## config.mk

```make
export PLATFORM = asap7
export DESIGN_NAME = rat_fetch_unit_flat
export DESIGN_NICKNAME = d
export VERILOG_FILES = /design/src/rtl/rat_fetch_pkg.sv /design/src/rtl/rat_fetch_unit_if.sv /design/src/rtl/rat_return_stack.sv /design/src/rtl/rat_fetch_unit.sv /design/src/flat_wrapper.sv
export SDC_FILE = /design/constraint.sdc
export NUM_CORES = 1
export LEC_CHECK = 0
export BUFFER_PORTS_ARGS = -buffer_cell BUFx2_ASAP7_75t_R
export CAP_MARGIN = 10
export CORE_UTILIZATION = 56
export CORNER = BC
export CTS_CLUSTER_DIAMETER = 10
export DETAILED_ROUTE_END_ITERATION = 12
export GPL_TIMING_DRIVEN = 0
export PLACE_DENSITY = 0.92
export SYNTH_ARGS = -nofsm -noshare
export SYNTH_HDL_FRONTEND = slang
export SYNTH_SLANG_ARGS = --single-unit
```

## constraint.sdc

```tcl
# times in ps, capacitances in fF
create_clock -name CLK -period 310 [get_ports CLK]
set_input_delay 15.5 -clock CLK [delete_from_list [all_inputs] [get_ports CLK]]
set_output_delay 15.5 -clock CLK [all_outputs]
set_load 5 [all_outputs]
```

## src/rtl/rat_fetch_pkg.sv

```systemverilog
// Purpose : shared types and constants for the RAT MCU instruction-fetch unit.
// Latency : n/a (declarations only).
// Backpressure: n/a.
//
// Contents: fetch FSM state enum, next-PC source encodings, default widths
// and the interrupt vector. Imported by the fetch interface and top.
package rat_fetch_pkg;

    localparam int ADDR_W_DEF    = 10;
    localparam int IR_W_DEF      = 18;
    localparam int RAS_DEPTH_DEF = 8;
    localparam logic [ADDR_W_DEF-1:0] INTR_VEC_DEF = 10'h3FF;

    // One instruction every three cycles: present address, ROM data valid,
    // then hold the registered instruction until it is consumed.
    typedef enum logic [1:0] {
        FETCH = 2'd0,
        LATCH = 2'd1,
        HOLD  = 2'd2
    } fetch_state_t;

    typedef enum logic [1:0] {
        SEL_IMMED = 2'd0,
        SEL_STACK = 2'd1,
        SEL_INTR  = 2'd2,
        SEL_RSVD  = 2'd3
    } pc_sel_t;

endpackage

```

## src/rtl/rat_fetch_unit_if.sv

```systemverilog
// Purpose : bundles the ProgRom address/data pair and the control-unit handshake.
// Latency : n/a (wires only).
// Backpressure: IR_VALID/IR_READY handshake; the fetch side holds IR while IR_READY=0.
//
// Modports: master = fetch unit (drives PROG_ADDR, IR, IR_VALID, PC);
//           slave  = ROM + control unit side.
// With RAT_FETCH_RAS_EN defined, RAS_PUSH/RAS_POP (in) and RAS_OVF/RAS_UNF (out)
// are added for the internal return-address stack.
interface rat_fetch_unit_if
    import rat_fetch_pkg::*;
#(
    parameter int ADDR_W = ADDR_W_DEF,
    parameter int IR_W   = IR_W_DEF
);
    logic [ADDR_W-1:0] PROG_ADDR;
    logic [IR_W-1:0]   PROG_IR;
    logic [IR_W-1:0]   IR;
    logic              IR_VALID;
    logic              IR_READY;
    logic [ADDR_W-1:0] PC;
    logic              PC_LD;
    logic [1:0]        PC_MUX_SEL;
    logic [ADDR_W-1:0] FROM_IMMED;
    logic [ADDR_W-1:0] FROM_STACK;
    logic              INTR;
`ifdef RAT_FETCH_RAS_EN
    logic              RAS_PUSH;
    logic              RAS_POP;
    logic              RAS_OVF;
    logic              RAS_UNF;

    modport master (
        output PROG_ADDR, IR, IR_VALID, PC, RAS_OVF, RAS_UNF,
        input  PROG_IR, IR_READY, PC_LD, PC_MUX_SEL, FROM_IMMED, FROM_STACK, INTR,
               RAS_PUSH, RAS_POP
    );

    modport slave (
        input  PROG_ADDR, IR, IR_VALID, PC, RAS_OVF, RAS_UNF,
        output PROG_IR, IR_READY, PC_LD, PC_MUX_SEL, FROM_IMMED, FROM_STACK, INTR,
               RAS_PUSH, RAS_POP
    );
`else
    modport master (
        output PROG_ADDR, IR, IR_VALID, PC,
        input  PROG_IR, IR_READY, PC_LD, PC_MUX_SEL, FROM_IMMED, FROM_STACK, INTR
    );

    modport slave (
        input  PROG_ADDR, IR, IR_VALID, PC,
        output PROG_IR, IR_READY, PC_LD, PC_MUX_SEL, FROM_IMMED, FROM_STACK, INTR
    );
`endif

endinterface

```

## src/rtl/rat_return_stack.sv

```systemverilog
// Purpose : circular return-address LIFO with sticky overflow/underflow flags.
// Latency : top_dat is combinational from state; push/pop take effect at the CLK edge.
// Backpressure: none; push when full silently drops the oldest entry (RAS_OVF),
//               pop when empty returns 0 (RAS_UNF).
//
// Ports: CLK/RST, push/pop strobes (already qualified by the caller),
//        push_dat, top_dat (0 when empty), ovf/unf sticky flags.
// Only built when RAT_FETCH_RAS_EN is defined.
module rat_return_stack #(
    parameter int ADDR_W = 10,
    parameter int DEPTH  = 8
) (
    input  logic              CLK,
    input  logic              RST,
    input  logic              push,
    input  logic              pop,
    input  logic [ADDR_W-1:0] push_dat,
    output logic [ADDR_W-1:0] top_dat,
    output logic              ovf,
    output logic              unf
);
    localparam int PTR_W = (DEPTH > 1) ? $clog2(DEPTH) : 1;
    localparam int CNT_W = $clog2(DEPTH + 1);
    localparam logic [PTR_W-1:0] PTR_MAX  = PTR_W'(DEPTH - 1);
    localparam logic [CNT_W-1:0] CNT_FULL = CNT_W'(DEPTH);

    logic [ADDR_W-1:0] mem [0:DEPTH-1];
    logic [PTR_W-1:0]  wr_ptr;     // next free slot; wraps onto the oldest entry
    logic [CNT_W-1:0]  cnt;
    logic [PTR_W-1:0]  ptr_inc;
    logic [PTR_W-1:0]  top_idx;
    logic              empty;
    logic              full;
    logic              mem_we;
    logic [PTR_W-1:0]  mem_waddr;

    assign ptr_inc = (wr_ptr == PTR_MAX) ? '0 : wr_ptr + 1'b1;
    assign top_idx = (wr_ptr == '0) ? PTR_MAX : wr_ptr - 1'b1;
    assign empty   = (cnt == '0);
    assign full    = (cnt == CNT_FULL);
    assign top_dat = empty ? '0 : mem[top_idx];

    // Push writes the free slot; push+pop overwrites the current top in place.
    always_comb begin
        mem_we    = 1'b0;
        mem_waddr = wr_ptr;
        if (push && !pop) begin
            mem_we    = 1'b1;
            mem_waddr = wr_ptr;
        end else if (push && pop && !empty) begin
            mem_we    = 1'b1;
            mem_waddr = top_idx;
        end
    end

    always_ff @(posedge CLK) begin
        if (mem_we) begin
            mem[mem_waddr] <= push_dat;
        end
    end

    always_ff @(posedge CLK or posedge RST) begin
        if (RST) begin
            wr_ptr <= '0;
            cnt    <= '0;
            ovf    <= 1'b0;
            unf    <= 1'b0;
        end else begin
            case ({push, pop})
                2'b10: begin
                    wr_ptr <= ptr_inc;
                    if (full) begin
                        ovf <= 1'b1;
                    end else begin
                        cnt <= cnt + 1'b1;
                    end
                end
                2'b01: begin
                    if (empty) begin
                        unf <= 1'b1;
                    end else begin
                        wr_ptr <= top_idx;
                        cnt    <= cnt - 1'b1;
                    end
                end
                2'b11: begin
                    if (empty) begin
                        unf <= 1'b1;
                    end
                end
                default: ;
            endcase
        end
    end

endmodule

```

## src/rtl/rat_fetch_unit.sv

```systemverilog
// Purpose : RAT MCU instruction fetch: owns the PC, drives ProgRom, registers IR.
// Latency : 2 edges from PROG_ADDR change to IR_VALID; 1 instruction per 3 cycles.
// Backpressure: IR/PC/PROG_ADDR held bit-stable in HOLD until IR_VALID && IR_READY.
//
// Ports: CLK, RST (async, active-high), bus (rat_fetch_unit_if.master):
//   PROG_ADDR/PROG_IR to ProgRom, IR/IR_VALID/IR_READY/PC to the control unit,
//   PC_LD/PC_MUX_SEL/FROM_IMMED/FROM_STACK/INTR select the next PC at accept.
// Option RAT_FETCH_RAS_EN: internal return-address stack (rat_return_stack)
//   driven by RAS_PUSH/RAS_POP; a pop redirects SEL_STACK to the popped entry.
module rat_fetch_unit
    import rat_fetch_pkg::*;
#(
    parameter int                ADDR_W   = ADDR_W_DEF,
    parameter int                IR_W     = IR_W_DEF,
    parameter logic [ADDR_W-1:0] INTR_VEC = INTR_VEC_DEF
`ifdef RAT_FETCH_RAS_EN
  , parameter int                RAS_DEPTH = RAS_DEPTH_DEF
`endif
) (
    input  logic             CLK,
    input  logic             RST,
    rat_fetch_unit_if.master bus
);
    fetch_state_t      state_q;
    fetch_state_t      state_d;
    logic [ADDR_W-1:0] prog_addr_q;
    logic [IR_W-1:0]   ir_q;
    logic              ir_valid_q;
    logic [ADDR_W-1:0] pc_q;
    logic [ADDR_W-1:0] pc_inc;
    logic [ADDR_W-1:0] stack_src;
    logic [ADDR_W-1:0] next_pc;
    logic              accept;

    // IR_VALID is only ever set in HOLD, so READY outside HOLD is inert.
    assign accept = ir_valid_q && bus.IR_READY;
    assign pc_inc = pc_q + 1'b1;

`ifdef RAT_FETCH_RAS_EN
    logic [ADDR_W-1:0] ras_top;
    logic              ras_push_en;
    logic              ras_pop_en;

    assign ras_push_en = accept && bus.RAS_PUSH;
    assign ras_pop_en  = accept && bus.RAS_POP;

    rat_return_stack #(
        .ADDR_W (ADDR_W),
        .DEPTH  (RAS_DEPTH)
    ) u_ras (
        .CLK      (CLK),
        .RST      (RST),
        .push     (ras_push_en),
        .pop      (ras_pop_en),
        .push_dat (pc_inc),
        .top_dat  (ras_top),
        .ovf      (bus.RAS_OVF),
        .unf      (bus.RAS_UNF)
    );

    // ras_top is the pre-edge top, i.e. the entry being popped this edge.
    assign stack_src = bus.RAS_POP ? ras_top : bus.FROM_STACK;
`else
    assign stack_src = bus.FROM_STACK;
`endif

    // Priority: interrupt, then explicit load, then sequential (wraps naturally).
    always_comb begin
        next_pc = pc_inc;
        if (bus.INTR) begin
            next_pc = INTR_VEC;
        end else if (bus.PC_LD) begin
            case (pc_sel_t'(bus.PC_MUX_SEL))
                SEL_IMMED: next_pc = bus.FROM_IMMED;
                SEL_STACK: next_pc = stack_src;
                SEL_INTR:  next_pc = INTR_VEC;
                default:   next_pc = '0;
            endcase
        end
    end

    always_ff @(posedge CLK or posedge RST) begin
        if (RST) begin
            state_q <= FETCH;
        end else begin
            state_q <= state_d;
        end
    end

    always_comb begin
        state_d = state_q;
        case (state_q)
            FETCH:   state_d = LATCH;
            LATCH:   state_d = HOLD;
            HOLD:    state_d = accept ? FETCH : HOLD;
            default: state_d = FETCH;
        endcase
    end

    always_ff @(posedge CLK or posedge RST) begin
        if (RST) begin
            prog_addr_q <= '0;
            ir_q        <= '0;
            ir_valid_q  <= 1'b0;
            pc_q        <= '0;
        end else begin
            if (state_q == LATCH) begin
                ir_q       <= bus.PROG_IR;
                pc_q       <= prog_addr_q;
                ir_valid_q <= 1'b1;
            end
            if (state_q == HOLD && accept) begin
                ir_valid_q  <= 1'b0;
                prog_addr_q <= next_pc;
            end
        end
    end

    assign bus.PROG_ADDR = prog_addr_q;
    assign bus.IR        = ir_q;
    assign bus.IR_VALID  = ir_valid_q;
    assign bus.PC        = pc_q;

endmodule
```

## src/flat_wrapper.sv

```systemverilog
// flat-port wrapper written by rule: the top's interface ports become plain ports
module rat_fetch_unit_flat import rat_fetch_pkg::*;
#(
    parameter int                ADDR_W   = ADDR_W_DEF,
    parameter int                IR_W     = IR_W_DEF,
    parameter logic [ADDR_W-1:0] INTR_VEC = INTR_VEC_DEF

)
  (CLK, RST, bus_PROG_ADDR, bus_IR, bus_IR_VALID, bus_PC, bus_PROG_IR, bus_IR_READY, bus_PC_LD, bus_PC_MUX_SEL, bus_FROM_IMMED, bus_FROM_STACK, bus_INTR);
  rat_fetch_unit_if #(.ADDR_W(ADDR_W), .IR_W(IR_W)) bus_i ();
  input  logic CLK;
  input  logic RST;
  output wire logic [$bits(bus_i.PROG_ADDR)-1:0] bus_PROG_ADDR;
  output wire logic [$bits(bus_i.IR)-1:0] bus_IR;
  output wire logic [$bits(bus_i.IR_VALID)-1:0] bus_IR_VALID;
  output wire logic [$bits(bus_i.PC)-1:0] bus_PC;
  input wire logic [$bits(bus_i.PROG_IR)-1:0] bus_PROG_IR;
  input wire logic [$bits(bus_i.IR_READY)-1:0] bus_IR_READY;
  input wire logic [$bits(bus_i.PC_LD)-1:0] bus_PC_LD;
  input wire logic [$bits(bus_i.PC_MUX_SEL)-1:0] bus_PC_MUX_SEL;
  input wire logic [$bits(bus_i.FROM_IMMED)-1:0] bus_FROM_IMMED;
  input wire logic [$bits(bus_i.FROM_STACK)-1:0] bus_FROM_STACK;
  input wire logic [$bits(bus_i.INTR)-1:0] bus_INTR;
  assign bus_PROG_ADDR = bus_i.PROG_ADDR;
  assign bus_IR = bus_i.IR;
  assign bus_IR_VALID = bus_i.IR_VALID;
  assign bus_PC = bus_i.PC;
  assign bus_i.PROG_IR = bus_PROG_IR;
  assign bus_i.IR_READY = bus_IR_READY;
  assign bus_i.PC_LD = bus_PC_LD;
  assign bus_i.PC_MUX_SEL = bus_PC_MUX_SEL;
  assign bus_i.FROM_IMMED = bus_FROM_IMMED;
  assign bus_i.FROM_STACK = bus_FROM_STACK;
  assign bus_i.INTR = bus_INTR;
  rat_fetch_unit #(.ADDR_W(ADDR_W), .IR_W(IR_W), .INTR_VEC(INTR_VEC)) u_core (.CLK(CLK), .RST(RST), .bus(bus_i));
endmodule
```

## asap7_excerpts/config.mk

```make
# Some lines of asap7/config.mk
# The design's config.mk overrides what is set with ?=.
export DONT_USE_CELLS          = *x1p*_ASAP7* *xp*_ASAP7*
export DONT_USE_CELLS          += SDF* ICG*
export IO_PLACER_H             ?= M4
export IO_PLACER_V             ?= M5
export PLACE_DENSITY ?= 0.60
export MIN_ROUTING_LAYER       ?= M2
export MIN_CLK_ROUTING_LAYER   ?= M4
export MAX_ROUTING_LAYER       ?= M7
```

## asap7_excerpts/tech.lef

```lef
# Some lines of asap7/lef/asap7_tech_1x_201209.lef
LAYER M1
  TYPE ROUTING ;
  DIRECTION VERTICAL ;
  PITCH 0.036 ;
  WIDTH 0.018 ;
END M1
LAYER M2
  TYPE ROUTING ;
  DIRECTION HORIZONTAL ;
  WIDTH 0.018 ;
  PITCH 0.045 0.036 ;
END M2
LAYER M3
  TYPE ROUTING ;
  DIRECTION VERTICAL ;
  PITCH 0.036 ;
  WIDTH 0.018 ;
END M3
LAYER M4
  TYPE ROUTING ;
  DIRECTION HORIZONTAL ;
  PITCH 0.048 ;
  WIDTH 0.024 ;
END M4
LAYER M5
  TYPE ROUTING ;
  DIRECTION VERTICAL ;
  PITCH 0.048 ;
  WIDTH 0.024 ;
END M5
LAYER M6
  TYPE ROUTING ;
  DIRECTION HORIZONTAL ;
  PITCH 0.064 ;
  WIDTH 0.032 ;
END M6
LAYER M7
  TYPE ROUTING ;
  DIRECTION VERTICAL ;
  PITCH 0.064 ;
  WIDTH 0.032 ;
  TYPE ROUTING ;
  DIRECTION VERTICAL ;
END M7
# Some lines of asap7/lef/asap7sc7p5t_28_R_1x_220121a.lef
SITE asap7sc7p5t
  CLASS CORE ;
  SIZE 0.054 BY 0.270 ;
END asap7sc7p5t
```

## asap7_excerpts/setRC.tcl

```tcl
# Some lines of asap7/setRC.tcl
# kohm/um and fF/um, for estimates until the routed wires are extracted.
set_layer_rc -layer M2 -resistance 4.62311E-02 -capacitance 1.84542E-01
set_layer_rc -layer M3 -resistance 3.63251E-02 -capacitance 1.53955E-01
set_layer_rc -layer M4 -resistance 2.03083E-02 -capacitance 1.89434E-01
set_layer_rc -layer M5 -resistance 1.93005E-02 -capacitance 1.71593E-01
set_layer_rc -layer M6 -resistance 1.18619E-02 -capacitance 1.76146E-01
set_layer_rc -layer M7 -resistance 1.25311E-02 -capacitance 1.47030E-01
set_wire_rc -signal -resistance 3.23151E-02 -capacitance 1.73323E-01
set_wire_rc -clock -resistance 5.13971E-02 -capacitance 1.44549E-01
```

## asap7_excerpts/cells.lib

```liberty
/* Parts of the Liberty data used for synthesis and timing (excerpt, values as in the source). It
   holds, for a selection of cell families, the type with the most instances after synthesis (run
   1). Some cells of the worst setup path after layout (run 1) are included. Some of that path's
   arcs have their delay table, with only the index points near the path's slews and loads. Units
   and nominal conditions, the same in each file, are given once. Other cells, attributes and tables
   are omitted. */
/* asap7/lib/NLDM/asap7sc7p5t_INVBUF_RVT_FF_nldm_220122.lib.gz */
library (asap7sc7p5t_INVBUF_RVT_FF_nldm_211120) {
  delay_model : table_lookup;
  capacitive_load_unit (1,ff);
  leakage_power_unit : "1pW";
  time_unit : "1ps";
  voltage_unit : "1V";
  nom_temperature : 0;
  nom_voltage : 0.77;
  operating_conditions (PVT_0P77V_0C) {
    process : 1;
    temperature : 0;
    voltage : 0.77;
  }
  lu_table_template (delay_template_7x7_x1) {
    variable_1 : input_net_transition;
    variable_2 : total_output_net_capacitance;
  }
  cell (BUFx2_ASAP7_75t_R) {
    area : 0.0729;
    leakage_power () {
      value : 86.9786;
    }
    pin (Y) {
      direction : output;
      function : "A";
    }
    pin (A) {
      direction : input;
      capacitance : 0.577042;
      rise_capacitance : 0.577042;
      fall_capacitance : 0.576706;
    }
  }
  cell (BUFx6f_ASAP7_75t_R) {
    area : 0.1458;
    pin (Y) {
      direction : output;
      function : "A";
      timing () {
        related_pin : "A";
        timing_sense : positive_unate;
        timing_type : combinational;
        cell_fall (delay_template_7x7_x1) {
          index_1 ("10, 20");
          index_2 ("5.76, 11.52");
          values ( \
            "14.9841, 17.745", \
            "18.0847, 20.795" \
          );
        }
      }
    }
    pin (A) {
      direction : input;
      capacitance : 1.33316;
      rise_capacitance : 1.33316;
      fall_capacitance : 1.32962;
    }
  }
  cell (INVx1_ASAP7_75t_R) {
    area : 0.04374;
    leakage_power () {
      value : 32.6162;
    }
    pin (Y) {
      direction : output;
      function : "!A";
    }
    pin (A) {
      direction : input;
      capacitance : 0.683716;
      rise_capacitance : 0.683678;
      fall_capacitance : 0.683716;
    }
  }
}
/* asap7/lib/NLDM/asap7sc7p5t_OA_RVT_FF_nldm_211120.lib.gz */
library (asap7sc7p5t_OA_RVT_FF_nldm_211120) {
  lu_table_template (delay_template_7x7_x1) {
    variable_1 : input_net_transition;
    variable_2 : total_output_net_capacitance;
  }
  cell (OA211x2_ASAP7_75t_R) {
    area : 0.11664;
    pin (Y) {
      direction : output;
      function : "(A1 * B * C) + (A2 * B * C)";
      timing () {
        related_pin : "A1";
        timing_sense : positive_unate;
        timing_type : combinational;
        cell_rise (delay_template_7x7_x1) {
          index_1 ("10, 20, 40");
          index_2 ("1.44, 2.88, 5.76");
          values ( \
            "20.7787, 23.5675, 28.3545", \
            "23.5121, 26.3686, 31.1376", \
            "28.0014, 30.8976, 35.7234" \
          );
        }
      }
    }
    pin (A1) {
      direction : input;
      capacitance : 0.541166;
      rise_capacitance : 0.536639;
      fall_capacitance : 0.541166;
    }
    pin (A2) {
      direction : input;
      capacitance : 0.570419;
      rise_capacitance : 0.570067;
      fall_capacitance : 0.570419;
    }
    pin (B) {
      direction : input;
      capacitance : 0.437017;
      rise_capacitance : 0.437017;
      fall_capacitance : 0.430291;
    }
    pin (C) {
      direction : input;
      capacitance : 0.447261;
      rise_capacitance : 0.447261;
      fall_capacitance : 0.439142;
    }
  }
  cell (OA21x2_ASAP7_75t_R) {
    area : 0.10206;
    leakage_power () {
      value : 118.393;
    }
    pin (Y) {
      direction : output;
      function : "(A1 * B) + (A2 * B)";
    }
    pin (A1) {
      direction : input;
      capacitance : 0.618357;
      rise_capacitance : 0.61012;
      fall_capacitance : 0.618357;
    }
    pin (A2) {
      direction : input;
      capacitance : 0.64849;
      rise_capacitance : 0.64849;
      fall_capacitance : 0.648421;
    }
    pin (B) {
      direction : input;
      capacitance : 0.636321;
      rise_capacitance : 0.636321;
      fall_capacitance : 0.629252;
    }
  }
}
/* asap7/lib/NLDM/asap7sc7p5t_SIMPLE_RVT_FF_nldm_211120.lib.gz */
library (asap7sc7p5t_SIMPLE_RVT_FF_nldm_250407) {
  lu_table_template (delay_template_7x7) {
    variable_1 : input_net_transition;
    variable_2 : total_output_net_capacitance;
  }
  cell (OR3x1_ASAP7_75t_R) {
    area : 0.08748;
    cell_leakage_power : 72.8067;
    leakage_power () {
      value : 72.8067;
    }
    pin (Y) {
      direction : output;
      function : "(A) + (B) + (C)";
    }
    pin (A) {
      direction : input;
      capacitance : 0.653695;
      rise_capacitance : 0.653695;
      fall_capacitance : 0.652467;
    }
    pin (B) {
      direction : input;
      capacitance : 0.613187;
      rise_capacitance : 0.60146;
      fall_capacitance : 0.613187;
    }
    pin (C) {
      direction : input;
      capacitance : 0.646268;
      rise_capacitance : 0.633163;
      fall_capacitance : 0.646268;
    }
  }
  cell (OR4x1_ASAP7_75t_R) {
    area : 0.10206;
    pin (Y) {
      direction : output;
      function : "(A) + (B) + (C) + (D)";
      timing () {
        related_pin : "A";
        timing_sense : positive_unate;
        timing_type : combinational;
        cell_fall (delay_template_7x7) {
          index_1 ("20, 40");
          index_2 ("0.72, 1.44, 2.88");
          values ( \
            "25.4538, 28.3186, 33.0125", \
            "30.3312, 33.297, 38.0753" \
          );
        }
      }
      timing () {
        related_pin : "C";
        timing_sense : positive_unate;
        timing_type : combinational;
        cell_fall (delay_template_7x7) {
          index_1 ("5, 10, 20, 40");
          index_2 ("0.72, 1.44, 2.88");
          values ( \
            "25.011, 27.8934, 32.5978", \
            "25.9044, 28.7735, 33.4832", \
            "27.6714, 30.5369, 35.2469", \
            "30.6466, 33.6204, 38.3894" \
          );
        }
      }
    }
    pin (A) {
      direction : input;
      capacitance : 0.65693;
      rise_capacitance : 0.65693;
      fall_capacitance : 0.65538;
    }
    pin (B) {
      direction : input;
      capacitance : 0.613645;
      rise_capacitance : 0.602144;
      fall_capacitance : 0.613645;
    }
    pin (C) {
      direction : input;
      capacitance : 0.612334;
      rise_capacitance : 0.599666;
      fall_capacitance : 0.612334;
    }
    pin (D) {
      direction : input;
      capacitance : 0.630443;
      rise_capacitance : 0.61667;
      fall_capacitance : 0.630443;
    }
  }
  cell (XNOR2x1_ASAP7_75t_R) {
    area : 0.17496;
    pin (Y) {
      direction : output;
      function : "(A * B) + (!A * !B)";
      timing () {
        related_pin : "B";
        timing_sense : non_unate;
        timing_type : combinational;
        cell_rise (delay_template_7x7) {
          index_1 ("10, 20");
          index_2 ("0.72, 1.44");
          values ( \
            "8.69749, 10.626", \
            "10.4827, 12.7339" \
          );
        }
      }
    }
    pin (A) {
      direction : input;
      capacitance : 1.68122;
      rise_capacitance : 1.63658;
      fall_capacitance : 1.68122;
    }
    pin (B) {
      direction : input;
      capacitance : 1.69924;
      rise_capacitance : 1.68495;
      fall_capacitance : 1.69924;
    }
  }
}
/* asap7/lib/NLDM/asap7sc7p5t_SEQ_RVT_FF_nldm_220123.lib */
library (asap7sc7p5t_SEQ_RVT_FF_nldm_220123) {
  lu_table_template (delay_template_7x7) {
    variable_1 : input_net_transition;
    variable_2 : total_output_net_capacitance;
  }
  cell (DFFASRHQNx1_ASAP7_75t_R) {
    area : 0.37908;
    leakage_power () {
      value : 190.671;
    }
    pin (QN) {
      direction : output;
      function : "IQN";
      timing () {
        related_pin : "CLK";
        timing_sense : non_unate;
        timing_type : rising_edge;
        cell_fall (delay_template_7x7) {
          index_1 ("20, 40");
          index_2 ("2.88, 5.76, 11.52");
          values ( \
            "51.0991, 60.73, 76.2625", \
            "55.2367, 64.8754, 80.4174" \
          );
        }
      }
    }
    pin (CLK) {
      direction : input;
      capacitance : 0.503152;
      rise_capacitance : 0.503152;
      fall_capacitance : 0.502958;
    }
    pin (D) {
      direction : input;
      capacitance : 0.623429;
      rise_capacitance : 0.623429;
      fall_capacitance : 0.620511;
    }
    pin (RESETN) {
      direction : input;
      capacitance : 0.802909;
      rise_capacitance : 0.802909;
      fall_capacitance : 0.800303;
    }
    pin (SETN) {
      direction : input;
      capacitance : 1.16446;
      rise_capacitance : 1.16211;
      fall_capacitance : 1.16446;
    }
    ff (IQN,IQNN) {
      clear : "!SETN";
      clocked_on : "CLK";
      next_state : "!D";
      preset : "!RESETN";
    }
  }
}
```

## Use of the excerpt's cells after synthesis (run 1)

Cells by type:

| cell type | count | area of all instances (um2) |
|---|---|---|
| INVx1 | 44 | 1.925 |
| DFFASRHQNx1 | 41 | 15.542 |
| OA21x2 | 40 | 4.082 |
| OR3x1 | 34 | 2.974 |
| BUFx2 | 14 | 1.021 |
| OR4x1 | 6 | 0.612 |
| OA211x2 | 4 | 0.467 |
| XNOR2x1 | 1 | 0.175 |
| BUFx6f | 1 | 0.146 |
| other types (17) | 59 | 6.532 |
| total | 244 | 33.476 |

## Cell delays on the worst setup path of the routed design (run 1)

Loads are pin plus wire capacitance. Wire resistance can move a delay away from a plain table lookup.

| launch | value |
|---|---|
| path type | register to register |
| clock arrival at the launching flip-flop | 39.1 ps |

Arc by arc:

| cell type | timing arc | edge in and out | wire delay to the input (ps) | input transition (ps) | output load (fF) | cell delay (ps) | arrival at the output (ps) |
|---|---|---|---|---|---|---|---|
| DFFASRHQNx1 | CLK -> QN | rise -> fall | 0.0 | 27.0 | 5.11 | 59.6 | 98.7 |
| OR4x1 | A -> Y | fall -> fall | 0.7 | 39.7 | 1.49 | 33.3 | 132.8 |
| BUFx6f | A -> Y | fall -> fall | 0.1 | 14.6 | 7.68 | 16.8 | 149.7 |
| OR4x1 | C -> Y | fall -> fall | 1.4 | 11.6 | 2.13 | 31.2 | 182.3 |
| XNOR2x1 | B -> Y | fall -> rise | 0.3 | 18.2 | 0.69 | 10.1 | 192.6 |
| OA211x2 | A1 -> Y | rise -> rise | 0.1 | 12.3 | 0.66 | 19.9 | 212.6 |

| end of the path | value |
|---|---|
| arrival | 212.6 ps |
| required time | 338.7 ps |
| setup slack | 126.0 ps |

==> results of run 1 <==
-- cells in the mapped netlist --
master        n
INVx2         2
INVx1        44
NOR2x1        1
OA31x2        5
AND4x1        1
OAI21x1       4
OR3x1        34
AOI21x1       1
OA21x2       40
AND3x1       10
DFFASRHQNx1  41
XNOR2x1       1
OR2x2         2
XNOR2x2       2
BUFx6f        1
OR4x1         6
OR3x2         1
BUFx2        14
AND2x2        5
BUFx3         1
TIEHIx1       1
AO21x1        7
AO31x2        3
NAND2x1      11
OR5x1         2
OA211x2       4
-- registers in the layout (all words and copies together), names as in the netlist --
signal	cells
u_core.bus.IR	18
u_core.bus.IR_VALID	1
u_core.bus.PC	10
u_core.bus.PROG_ADDR	10
u_core.state_q	2
-- critical path, delay by kind of cell (launching register included) --
family	cells	cell delay [ps]
simple gates	2	65
flops	1	60
compound gates	1	20
buf+inv	1	17
xor+xnor	1	10
-- metrics by stage --
| step | hold WS (ps) | cells | total power [uW] | utilization | setup WS, ps |
|---|---|---|---|---|---|
| final | 1.785 | 437 | 1292 | 0.7638 | 126.0 |
| after global routing | 0.01158 | 437 | 1329 | 0.7638 | 122.2 |
| after CTS | 0.8413 | 430 | 1289 | 0.7518 | 127.2 |
| after detailed placement | 45.26 | 423 | 1183 | 0.7402 | 129.7 |
| after global placement | 45.25 | 423 | 1172 | 0.7402 | 133.0 |
| after floorplan | 32.07 | 284 | 1017 | - | 139.7 |
-- cell usage in the layout, fill, tap and decap left out, drive strengths merged --
| master | count |
|---|---|
| AND4 | 1 |
| OR3 | 35 |
| INV | 47 |
| OA211 | 4 |
| AO31 | 3 |
| AOI21 | 1 |
| NOR2 | 1 |
| OR2 | 2 |
| AND3 | 10 |
| AND2 | 5 |
| OR5 | 2 |
| XNOR2 | 3 |
| NAND2 | 11 |
| DFFASRHQN | 41 |
| AO21 | 7 |
| OAI21 | 4 |
| BUF | 112 |
| OR4 | 6 |
| OA21 | 40 |
| TIEHI | 41 |
| OA31 | 5 |
-- cell families (layout without fill, tap and decap cells) --
family,after synthesis,count (layout),share of synthesized area
xor gates and xnor gates,3,3,0.01481
buffers and inverters,62,159,0.09843
other,1,41,0.001307
and+or+nand+nor,73,73,0.1960
AOI/OAI and AO/OA,64,64,0.2252
DFF,41,41,0.4643
-- metal layers --
metal	part of all wire	GRT usage	vias to the layer above
M1	-	-	1039
M2	0.34	0.2184	1418
M3	0.48	0.1909	263
M4	0.14	0.03796	41
M5	0.040	0.03254	0
M6	0	0	0
M7	0	0	-
-- final cells by class --
cell class | count | area, sq um
tie | 41 | 1.793
buffer | 16 | 1.254
multi-input combinational | 140 | 14.59
fill | 301 | 13.69
sequential | 41 | 15.54
clock buffer | 6 | 0.5978
tap | 56 | 1.633
inverter | 46 | 2.041
timing repair buffer | 90 | 6.751
clock inverter | 1 | 0.07290
-- worst min-delay path by stage --
stage	depth (start not counted)	slack, ps	endpoint
4_1_cts	3	0.8	u_core.bus.IR[9]$_DFFE_PP0P_
6_report	3	2	u_core.bus.IR[10]$_DFFE_PP0P_
2_1_floorplan	2	32	u_core.bus.PROG_ADDR[2]$_DFFE_PP0P_
5_1_grt	3	0.01	u_core.bus.IR[16]$_DFFE_PP0P_
3_3_place_gp	3	45	u_core.bus.IR[8]$_DFFE_PP0P_
3_5_place_dp	3	45	u_core.bus.IR[9]$_DFFE_PP0P_
-- power by group through the flow --
stage	registers, uW	clock network [uW]	logic (uW)
after detailed placement	416	0	766
after global routing	414	116	799
after global placement	415	0	757
final	410	110	772
after CTS	410	111	769
after floorplan	408	0	609
==> results.json, run 1 <==
{
  "status": "finished clean",
  "drt_iter0_markers": 70,
  "path_class": "register to register",
  "worst_setup_path_end_kind": "register",
  "pin_count": 84,
  "drive_above_1_share": 0.4646,
  "crit_chain": "OR4x1 -> BUFx6f -> OR4x1 -> XNOR2x1 -> OA211x2",
  "internal-power_uw": 739.2,
  "drc": 0,
  "fin_crit_sh": 0.5934,
  "cpMostUsedCell": "OR4x1",
  "cts_hold_buf": 0,
  "synth-seq-cells": 41,
  "die_w_um": 9.731,
  "setup_viol": 0,
  "cp-startpoint": "u_core.bus.PC[0]$_DFFE_PP0P_",
  "die-area_sq_um": 94.69,
  "antenna_left": 0,
  "endpoint": "u_core.bus.PROG_ADDR[9]$_DFFE_PP0P_",
  "setup_tns_ps": 0,
  "swShare": 0.4279,
  "vias": 2761,
  "clock_latency_ps": 39,
  "numCtsBuffers": 5,
  "comb_power_share": 0.598,
  "avgSynthCellArea_sq_um": 0.1372,
  "hold_start": "bus_PROG_IR[10]",
  "cts_sinks": 41,
  "p_leak_uw": 0.02321,
  "p_sw_uw": 552.8,
  "fin_skew_ps": 3.177,
  "synth_warnings": 1,
  "regToRegStartpoint": "u_core.bus.PC[0]$_DFFE_PP0P_",
  "area_growth_pct": 32.27,
  "hold_viol": 0,
  "port_buffers": 83,
  "rows": 28,
  "synth.largest_area_cell": "DFFASRHQNx1",
  "wl_m3_um": 364,
  "sequentialPowerShare": 0.317,
  "placed_area_sq_um": 42.91,
  "postCtsSetupRepairBufs": 0,
  "wl_per_cell_um": 1.737,
  "synth.distinct_cells": 26,
  "gr-total-overflow": 0,
  "reg2reg_depth": 5,
  "htreeDepth": 2,
  "worstPathArrival_ps": 213,
  "synthTopCellsByArea": "DFFASRHQNx1 46%, OA21x2 12%, OR3x1 8.9%, INVx1 5.7%, OA31x2 3.3%",
  "synth_cells": 244,
  "cp_slowest_cell": "DFFASRHQNx1",
  "required_ps": 339,
  "nets": 426,
  "vias_per_cell": 6.318,
  "slew_violations": 0,
  "grt_pass1_wl_mm": 1.220,
  "cp_max_fo": 8,
  "reg2reg_to": "u_core.bus.PROG_ADDR[9]$_DFFE_PP0P_",
  "slowest_delay_ps": 60,
  "post_cts_resized": 0,
  "clkSlewWorstSetupHoldPaths_ps": 27,
  "place_congestion": 0.5174,
  "netlist_area_sq_um": 33.48,
  "grt_pass1_vias": 2599,
  "diodes": 0,
  "cts.path.max_buffers": 2,
  "synth_seq_area_share": 0.4643,
  "fmax_mhz": 5436,
  "pwr-share-clk": 0.085,
  "dr_wl_m4_um": 109,
  "track_usage": 0.09805,
  "fin_crit_ps": 184.0,
  "relSlewSlack": 0.5857,
  "rsz0062_at_grt": "no",
  "synth_top_area_share": 0.4643,
  "start_kind": "register",
  "root_buffer": "BUFx2",
  "core_region_area_sq_um": 57.97,
  "hpwlAfterDp_um": 573.6,
  "rrSetupSlack_ps": 126,
  "p_per_area_nw_per_um2": 29180,
  "stdcell_area_sq_um": 44.28,
  "cts_tree": "built",
  "ir_worst_vdd_uv": 5912,
  "worst_pin_slew_ps": 132.6,
  "m2_length_um": 255,
  "die_h_um": 9.731,
  "drt-total-wl_um": 759,
  "initial_core_util": 0.5775,
  "maxCapViolCount": 0,
  "min_path_type": "input port to register",
  "dr.pass1.iters": 4,
  "grt_max_degree": 42
}
Power figures use the tool's default switching activity.
==> inputs of run 2 (changes only) <==
Settings changed: CORE_UTILIZATION 56 to 52, PLACE_DENSITY 0.92 to 0.87.
Clock period 310 ps to 170 ps, I/O delays scaled along.
==> results.json, run 2 (same netlist as run 1, synthesis figures left out) <==
{
  "cp_top_family": "simple AND/OR/NAND/NOR gates",
  "grt_max_degree": 42,
  "place_congestion": 0.5130,
  "wl_per_cell_um": 1.652,
  "vias_per_cell": 6.043,
  "comb_power_share": 0.612,
  "clock_latency_ps": 39,
  "track_usage": 0.09581,
  "fmax_mhz": 5832,
  "area_growth_pct": 39.02,
  "drive_above_1_share": 0.4988,
  "slew_violations": 0,
  "antenna_left": 0,
  "cts_sinks": 41,
  "nets": 452,
  "rrSetupSlack_ps": -1,
  "cp_num_buf_inv": 1,
  "pin_count": 84,
  "required_ps": 197,
  "reg2reg_depth": 5,
  "grt_pass1_vias": 2663,
  "pwr-share-clk": 0.083,
  "fin_skew_ps": 3.364,
  "slowest_delay_ps": 51,
  "hold_viol": 0,
  "hold_start": "bus_FROM_STACK[5]",
  "diodes": 0,
  "layout.cells.non_filler": 465,
  "cp_slowest_cell": "DFFASRHQNx1",
  "crit_chain": "OR4x1 -> BUFx6f -> OR4x1 -> XNOR2x1 -> OA211x2",
  "final_cell_mix": "123 x BUFx2, 44 x INVx1, 41 x DFFASRHQNx1, 41 x TIEHIx1, 40 x OA21x2",
  "violations": "negative setup slack",
  "fin_crit_ps": 171.5,
  "port_buffers": 83,
  "cpMostUsedCell": "OR4x1",
  "p_sw_uw": 1016,
  "p_per_area_nw_per_um2": 51920,
  "ir_worst_vdd_uv": 10120,
  "hold_depth": 4,
  "reg2reg_to": "u_core.bus.PROG_ADDR[9]$_DFFE_PP0P_",
  "status": "finished, violations left",
  "core_region_area_sq_um": 62.58,
  "relSlewSlack": 0.8572,
  "start_kind": "register",
  "root_buffer": "BUFx2",
  "final_common_cell": "BUFx2",
  "die_w_um": 10.02,
  "dr_wl_m4_um": 108,
  "cp_max_fo": 6,
  "hpwlAfterDp_um": 556.1,
  "drt-total-wl_um": 768,
  "worst_setup_path_end_kind": "register",
  "worstPathArrival_ps": 198,
  "vias": 2810,
  "initial_core_util": 0.5350,
  "htreeDepth": 2,
  "rsz0062_at_grt": "yes",
  "rows": 29,
  "p_leak_uw": 0.02484,
  "internal-power_uw": 1400,
  "regToRegStartpoint": "u_core.bus.PC[3]$_DFFE_PP0P_",
  "path_class": "register to register",
  "setup_viol": 1,
  "fin_crit_sh": 1.009,
  "final.setup.worst_slack_ps": -1.469,
  "clkSlewWorstSetupHoldPaths_ps": 27,
  "swShare": 0.4205,
  "cts_tree": "built",
  "grt_pass1_wl_mm": 1.251,
  "stdcell_area_sq_um": 46.54,
  "placed_area_sq_um": 42.97,
  "dpl.cell_count": 425,
  "dr.pass1.iters": 3,
  "numCtsBuffers": 5,
  "largest_register_ffs": 18,
  "maxCapViolCount": 0,
  "wl_m3_um": 374,
  "hold_end": "u_core.bus.PROG_ADDR[5]$_DFFE_PP0P_",
  "cts.path.max_buffers": 2,
  "gr-total-overflow": 0,
  "worst_pin_slew_ps": 45.69,
  "drc": 0,
  "sequentialPowerShare": 0.305,
  "m2_length_um": 262,
  "min_path_type": "input port to register",
  "drt_iter0_markers": 71,
  "die-area_sq_um": 100.5,
  "die_h_um": 10.02
}
[run 2: cell count changes in the layout (fill, tap and decap cells not counted)]
cell	previous run	this run
BUFx12	1	2
BUFx2	108	123
BUFx3	1	11
[run 2: repair_timing]
item                                   4_1_cts  5_1_grt
gates cloned                                 0        0
setup buffers                                8        1
setup endpoints to repair                    9        2
pin swaps                                    2        0
resized for setup                            1        0
endpoints found under the hold margin       19       22
hold buffers                                19        3
[run 2: cell type report]
| type | instances | area, sq um |
|---|---|---|
| Buffer | 16 | 1.268 |
| Tap cell | 58 | 1.691 |
| Clock buffer | 6 | 0.5978 |
| Timing Repair Buffer | 116 | 8.938 |
| Multi-Input combinational cell | 140 | 14.59 |
| Clock inverter | 1 | 0.07290 |
| Tie cell | 41 | 1.793 |
| Fill cell | 348 | 16.04 |
| Sequential cell | 41 | 15.54 |
| Inverter | 46 | 2.041 |
[run 2: metal layers]
| layer | global-route usage | up-vias | share of wire |
|---|---|---|---|
| M1 | - | 1092 | - |
| M2 | 0.2027 | 1460 | 0.34 |
| M3 | 0.1964 | 224 | 0.49 |
| M4 | 0.04612 | 34 | 0.14 |
| M5 | 0.02340 | 0 | 0.030 |
| M6 | 0 | 0 | 0 |
| M7 | 0 | - | 0 |
[run 2: worst reg2reg max path: stages, from the launching register on]
cell and delay (ps):
DFFASRHQNx1 51, OR4x1 32, BUFx6f 16, OR4x1 31, XNOR2x1 10, OA211x2 20
[run 2: per-stage QoR]
stage,total power (uW),utilization,setup slack (ps),TNS (ps),hold slack (ps)
floorplan,1854,-,0.2953,0,25.07
global placement,2141,0.6866,-5.604,-13.19,38.34
detailed placement,2153,0.6866,-7.244,-18.85,38.66
CTS,2405,0.7309,0.1568,0,5.761
global route,2488,0.7437,-4.205,-7.551,4.642
finish,2416,0.7437,-1.469,-1.469,6.162
[run 2: worst max path at each step]
| stage | cells past startpoint | slack (ps) | from | to |
|---|---|---|---|---|
| final | 5 | -1 | u_core.bus.PC[3]$_DFFE_PP0P_ | u_core.bus.PROG_ADDR[9]$_DFFE_PP0P_ |
| after global routing | 5 | -4 | u_core.bus.PC[3]$_DFFE_PP0P_ | u_core.bus.PROG_ADDR[9]$_DFFE_PP0P_ |
| after CTS | 5 | 0.2 | u_core.bus.PC[3]$_DFFE_PP0P_ | u_core.bus.PROG_ADDR[9]$_DFFE_PP0P_ |
| after detailed placement | 5 | -7 | u_core.bus.PC[0]$_DFFE_PP0P_ | u_core.bus.PROG_ADDR[9]$_DFFE_PP0P_ |
| after global placement | 5 | -6 | u_core.bus.PC[0]$_DFFE_PP0P_ | u_core.bus.PROG_ADDR[9]$_DFFE_PP0P_ |
| after floorplan | 5 | 0.3 | u_core.bus.PC[0]$_DFFE_PP0P_ | u_core.bus.PROG_ADDR[9]$_DFFE_PP0P_ |
[run 2: power groups by stage]
| stage | sequential (uW) | clock [uW] | combinational, uW |
|---|---|---|---|
| after floorplan | 744 | 0 | 1110 |
| after global placement | 758 | 0 | 1380 |
| after detailed placement | 760 | 0 | 1390 |
| after CTS | 737 | 202 | 1470 |
| after global routing | 745 | 210 | 1530 |
| final | 737 | 201 | 1480 |
==> inputs of run 3 (changes only) <==
Settings changed: CORE_ASPECT_RATIO from default to 2, MAX_ROUTING_LAYER from default to M5.
==> results.json, run 3 (same netlist as run 1, synthesis figures left out) <==
{
  "largest_register_ffs": 18,
  "drt_iter0_markers": 26,
  "htreeDepth": 2,
  "p_leak_uw": 0.02501,
  "swShare": 0.4167,
  "drt-total-wl_um": 776,
  "status": "finished, violations left",
  "cts.path.max_buffers": 2,
  "grt_max_degree": 42,
  "core_region_area_sq_um": 62.17,
  "slew_violations": 0,
  "slowest_delay_ps": 46,
  "cp_top_family": "simple AND/OR/NAND/NOR gates",
  "drc": 0,
  "clkSlewWorstSetupHoldPaths_ps": 18,
  "crit_chain": "BUFx3 -> OR5x1 -> XNOR2x2 -> AND2x2 -> OA31x2",
  "cp_num_buf_inv": 1,
  "drive_above_1_share": 0.4975,
  "required_ps": 199,
  "initial_core_util": 0.5385,
  "pwr-share-clk": 0.091,
  "p_per_area_nw_per_um2": 52230,
  "die_h_um": 13.35,
  "worstPathArrival_ps": 203,
  "placed_area_sq_um": 43.67,
  "violations": "negative setup slack",
  "hpwlAfterDp_um": 582.7,
  "rows": 41,
  "setup_tns_ps": -5.881,
  "antenna_left": 0,
  "fin_crit_sh": 1.023,
  "ir_worst_vdd_uv": 32940,
  "p_sw_uw": 1029,
  "track_usage": 0.1222,
  "fin_crit_ps": 174.0,
  "ff_latch_area_sq_um": 15.54,
  "die_w_um": 7.673,
  "area_growth_pct": 41.24,
  "dr.pass1.iters": 2,
  "gr-total-overflow": 0,
  "nets": 450,
  "final_common_cell": "BUFx2",
  "stdcell_area_sq_um": 47.28,
  "worst_setup_path_end_kind": "register",
  "comb_power_share": 0.609,
  "clock_latency_ps": 42,
  "numCtsBuffers": 5,
  "total_power_uw": 2469,
  "fillers": 325,
  "internal-power_uw": 1440,
  "cts_sinks": 41,
  "wl_per_cell_um": 1.590,
  "grt_pass1_wl_mm": 1.233,
  "rsz0062_at_grt": "yes",
  "start_kind": "register",
  "pre_cts_ws_ps": -10.25,
  "maxCapViolCount": 0,
  "min_path_type": "input port to register",
  "path_class": "register to register",
  "hold_viol": 0,
  "cp_max_fo": 3,
  "setup_viol": 2,
  "multi_input_area_sq_um": 14.59,
  "fmax_mhz": 5748,
  "worst_pin_slew_ps": 131.9,
  "place_congestion": 0.5819,
  "port_buffers": 83,
  "diodes": 0,
  "final_cell_mix": "117 x BUFx2, 44 x INVx1, 41 x DFFASRHQNx1, 41 x TIEHIx1, 40 x OA21x2",
  "grt_pass1_vias": 2671,
  "vias": 2799,
  "pin_count": 84,
  "sequentialPowerShare": 0.300,
  "die-area_sq_um": 102.4,
  "vias_per_cell": 5.736,
  "final.setup.worst_slack_ps": -3.969,
  "cp_slowest_cell": "DFFASRHQNx1",
  "relSlewSlack": 0.5879,
  "fin_skew_ps": 2.318,
  "root_buffer": "BUFx4",
  "cts_tree": "built"
}
## run 3: cell count changes in the layout (fill, tap and decap cells not counted)
cell,before,now
BUFx6f,1,4
BUFx12,2,0
BUFx2,123,117
BUFx4,0,5
BUFx3,11,9
BUFx8,0,1
## run 3: metrics by stage
| step | hold slack, ps | instances | util |
|---|---|---|---|
| after global routing | 1.891 | 488 | 0.7606 |
| after floorplan | 25.07 | 284 | - |
| final | 4.410 | 488 | 0.7606 |
| after CTS | 3.605 | 483 | 0.7481 |
| after global placement | 38.09 | 449 | 0.7024 |
| after detailed placement | 38.26 | 449 | 0.7024 |
## run 3: area by class of cell
class                   instances  area share
flip-flops and latches         41      0.3287
multi-input cells             140      0.3087
repair buffers                114      0.1853
well taps                      82     0.05057
inverters                      46     0.04317
tie cells                      41     0.03793
plain buffers                  16     0.02806
clock buffers                   7     0.01603
clock inverters                 1    0.001542
## run 3: path summary, 6_finish.rpt
| path | startpoint | end | slack, ps | depth (start not counted) |
|---|---|---|---|---|
| worst min-delay path | bus_FROM_STACK[5] | u_core.bus.PROG_ADDR[5]$_DFFE_PP0P_ | 4 | 4 |
| worst max-delay path | u_core.bus.PC[0]$_DFFE_PP0P_ | u_core.bus.PROG_ADDR[5]$_DFFE_PP0P_ | -4 | 5 |
| max in group asynchronous | RST | u_core.bus.PROG_ADDR[8]$_DFFE_PP0P_ | 99 | 4 |
| worst min register to register | u_core.bus.PROG_ADDR[0]$_DFFE_PP0P_ | u_core.bus.PROG_ADDR[0]$_DFFE_PP0P_ | 48 | 2 |
| min in group asynchronous | RST | u_core.bus.IR[12]$_DFFE_PP0P_ | 9 | 3 |
| worst max register to register | u_core.bus.PC[0]$_DFFE_PP0P_ | u_core.bus.PROG_ADDR[5]$_DFFE_PP0P_ | -4 | 5 |
## run 3: routing by layer
layer | part of all wire | global-route usage | vias to the layer above | wire length (um)
M4 | 0.077 | 0.02521 | 52 | 60
M1 | - | - | 1089 | -
M5 | 0.048 | 0.03825 | 0 | 37
M2 | 0.30 | 0.1668 | 1489 | 234
M6 | 0 | - | 0 | 0
M3 | 0.57 | 0.2198 | 169 | 443
M7 | 0 | - | - | 0
## run 3: timing repair
action,in CTS,in global routing
setup buffers,7,3
hold buffers,19,1
gates resized for setup,1,6
endpoints found under the setup margin,7,7
pin swaps,2,3
endpoints found under the hold margin,19,17
## run 3: power groups by stage
stage	clock network (uW)	registers [uW]	logic [uW]
finish	226	741	1500
global route	239	748	1550
CTS	227	743	1460
detailed placement	0	760	1390
global placement	0	759	1380
floorplan	0	744	1110
## run 3: worst reg2reg max path: stages, from the launching register on
cell and delay (ps):
DFFASRHQNx1 46, BUFx3 18, OR5x1 38, XNOR2x2 25
AND2x2 15, OA31x2 18
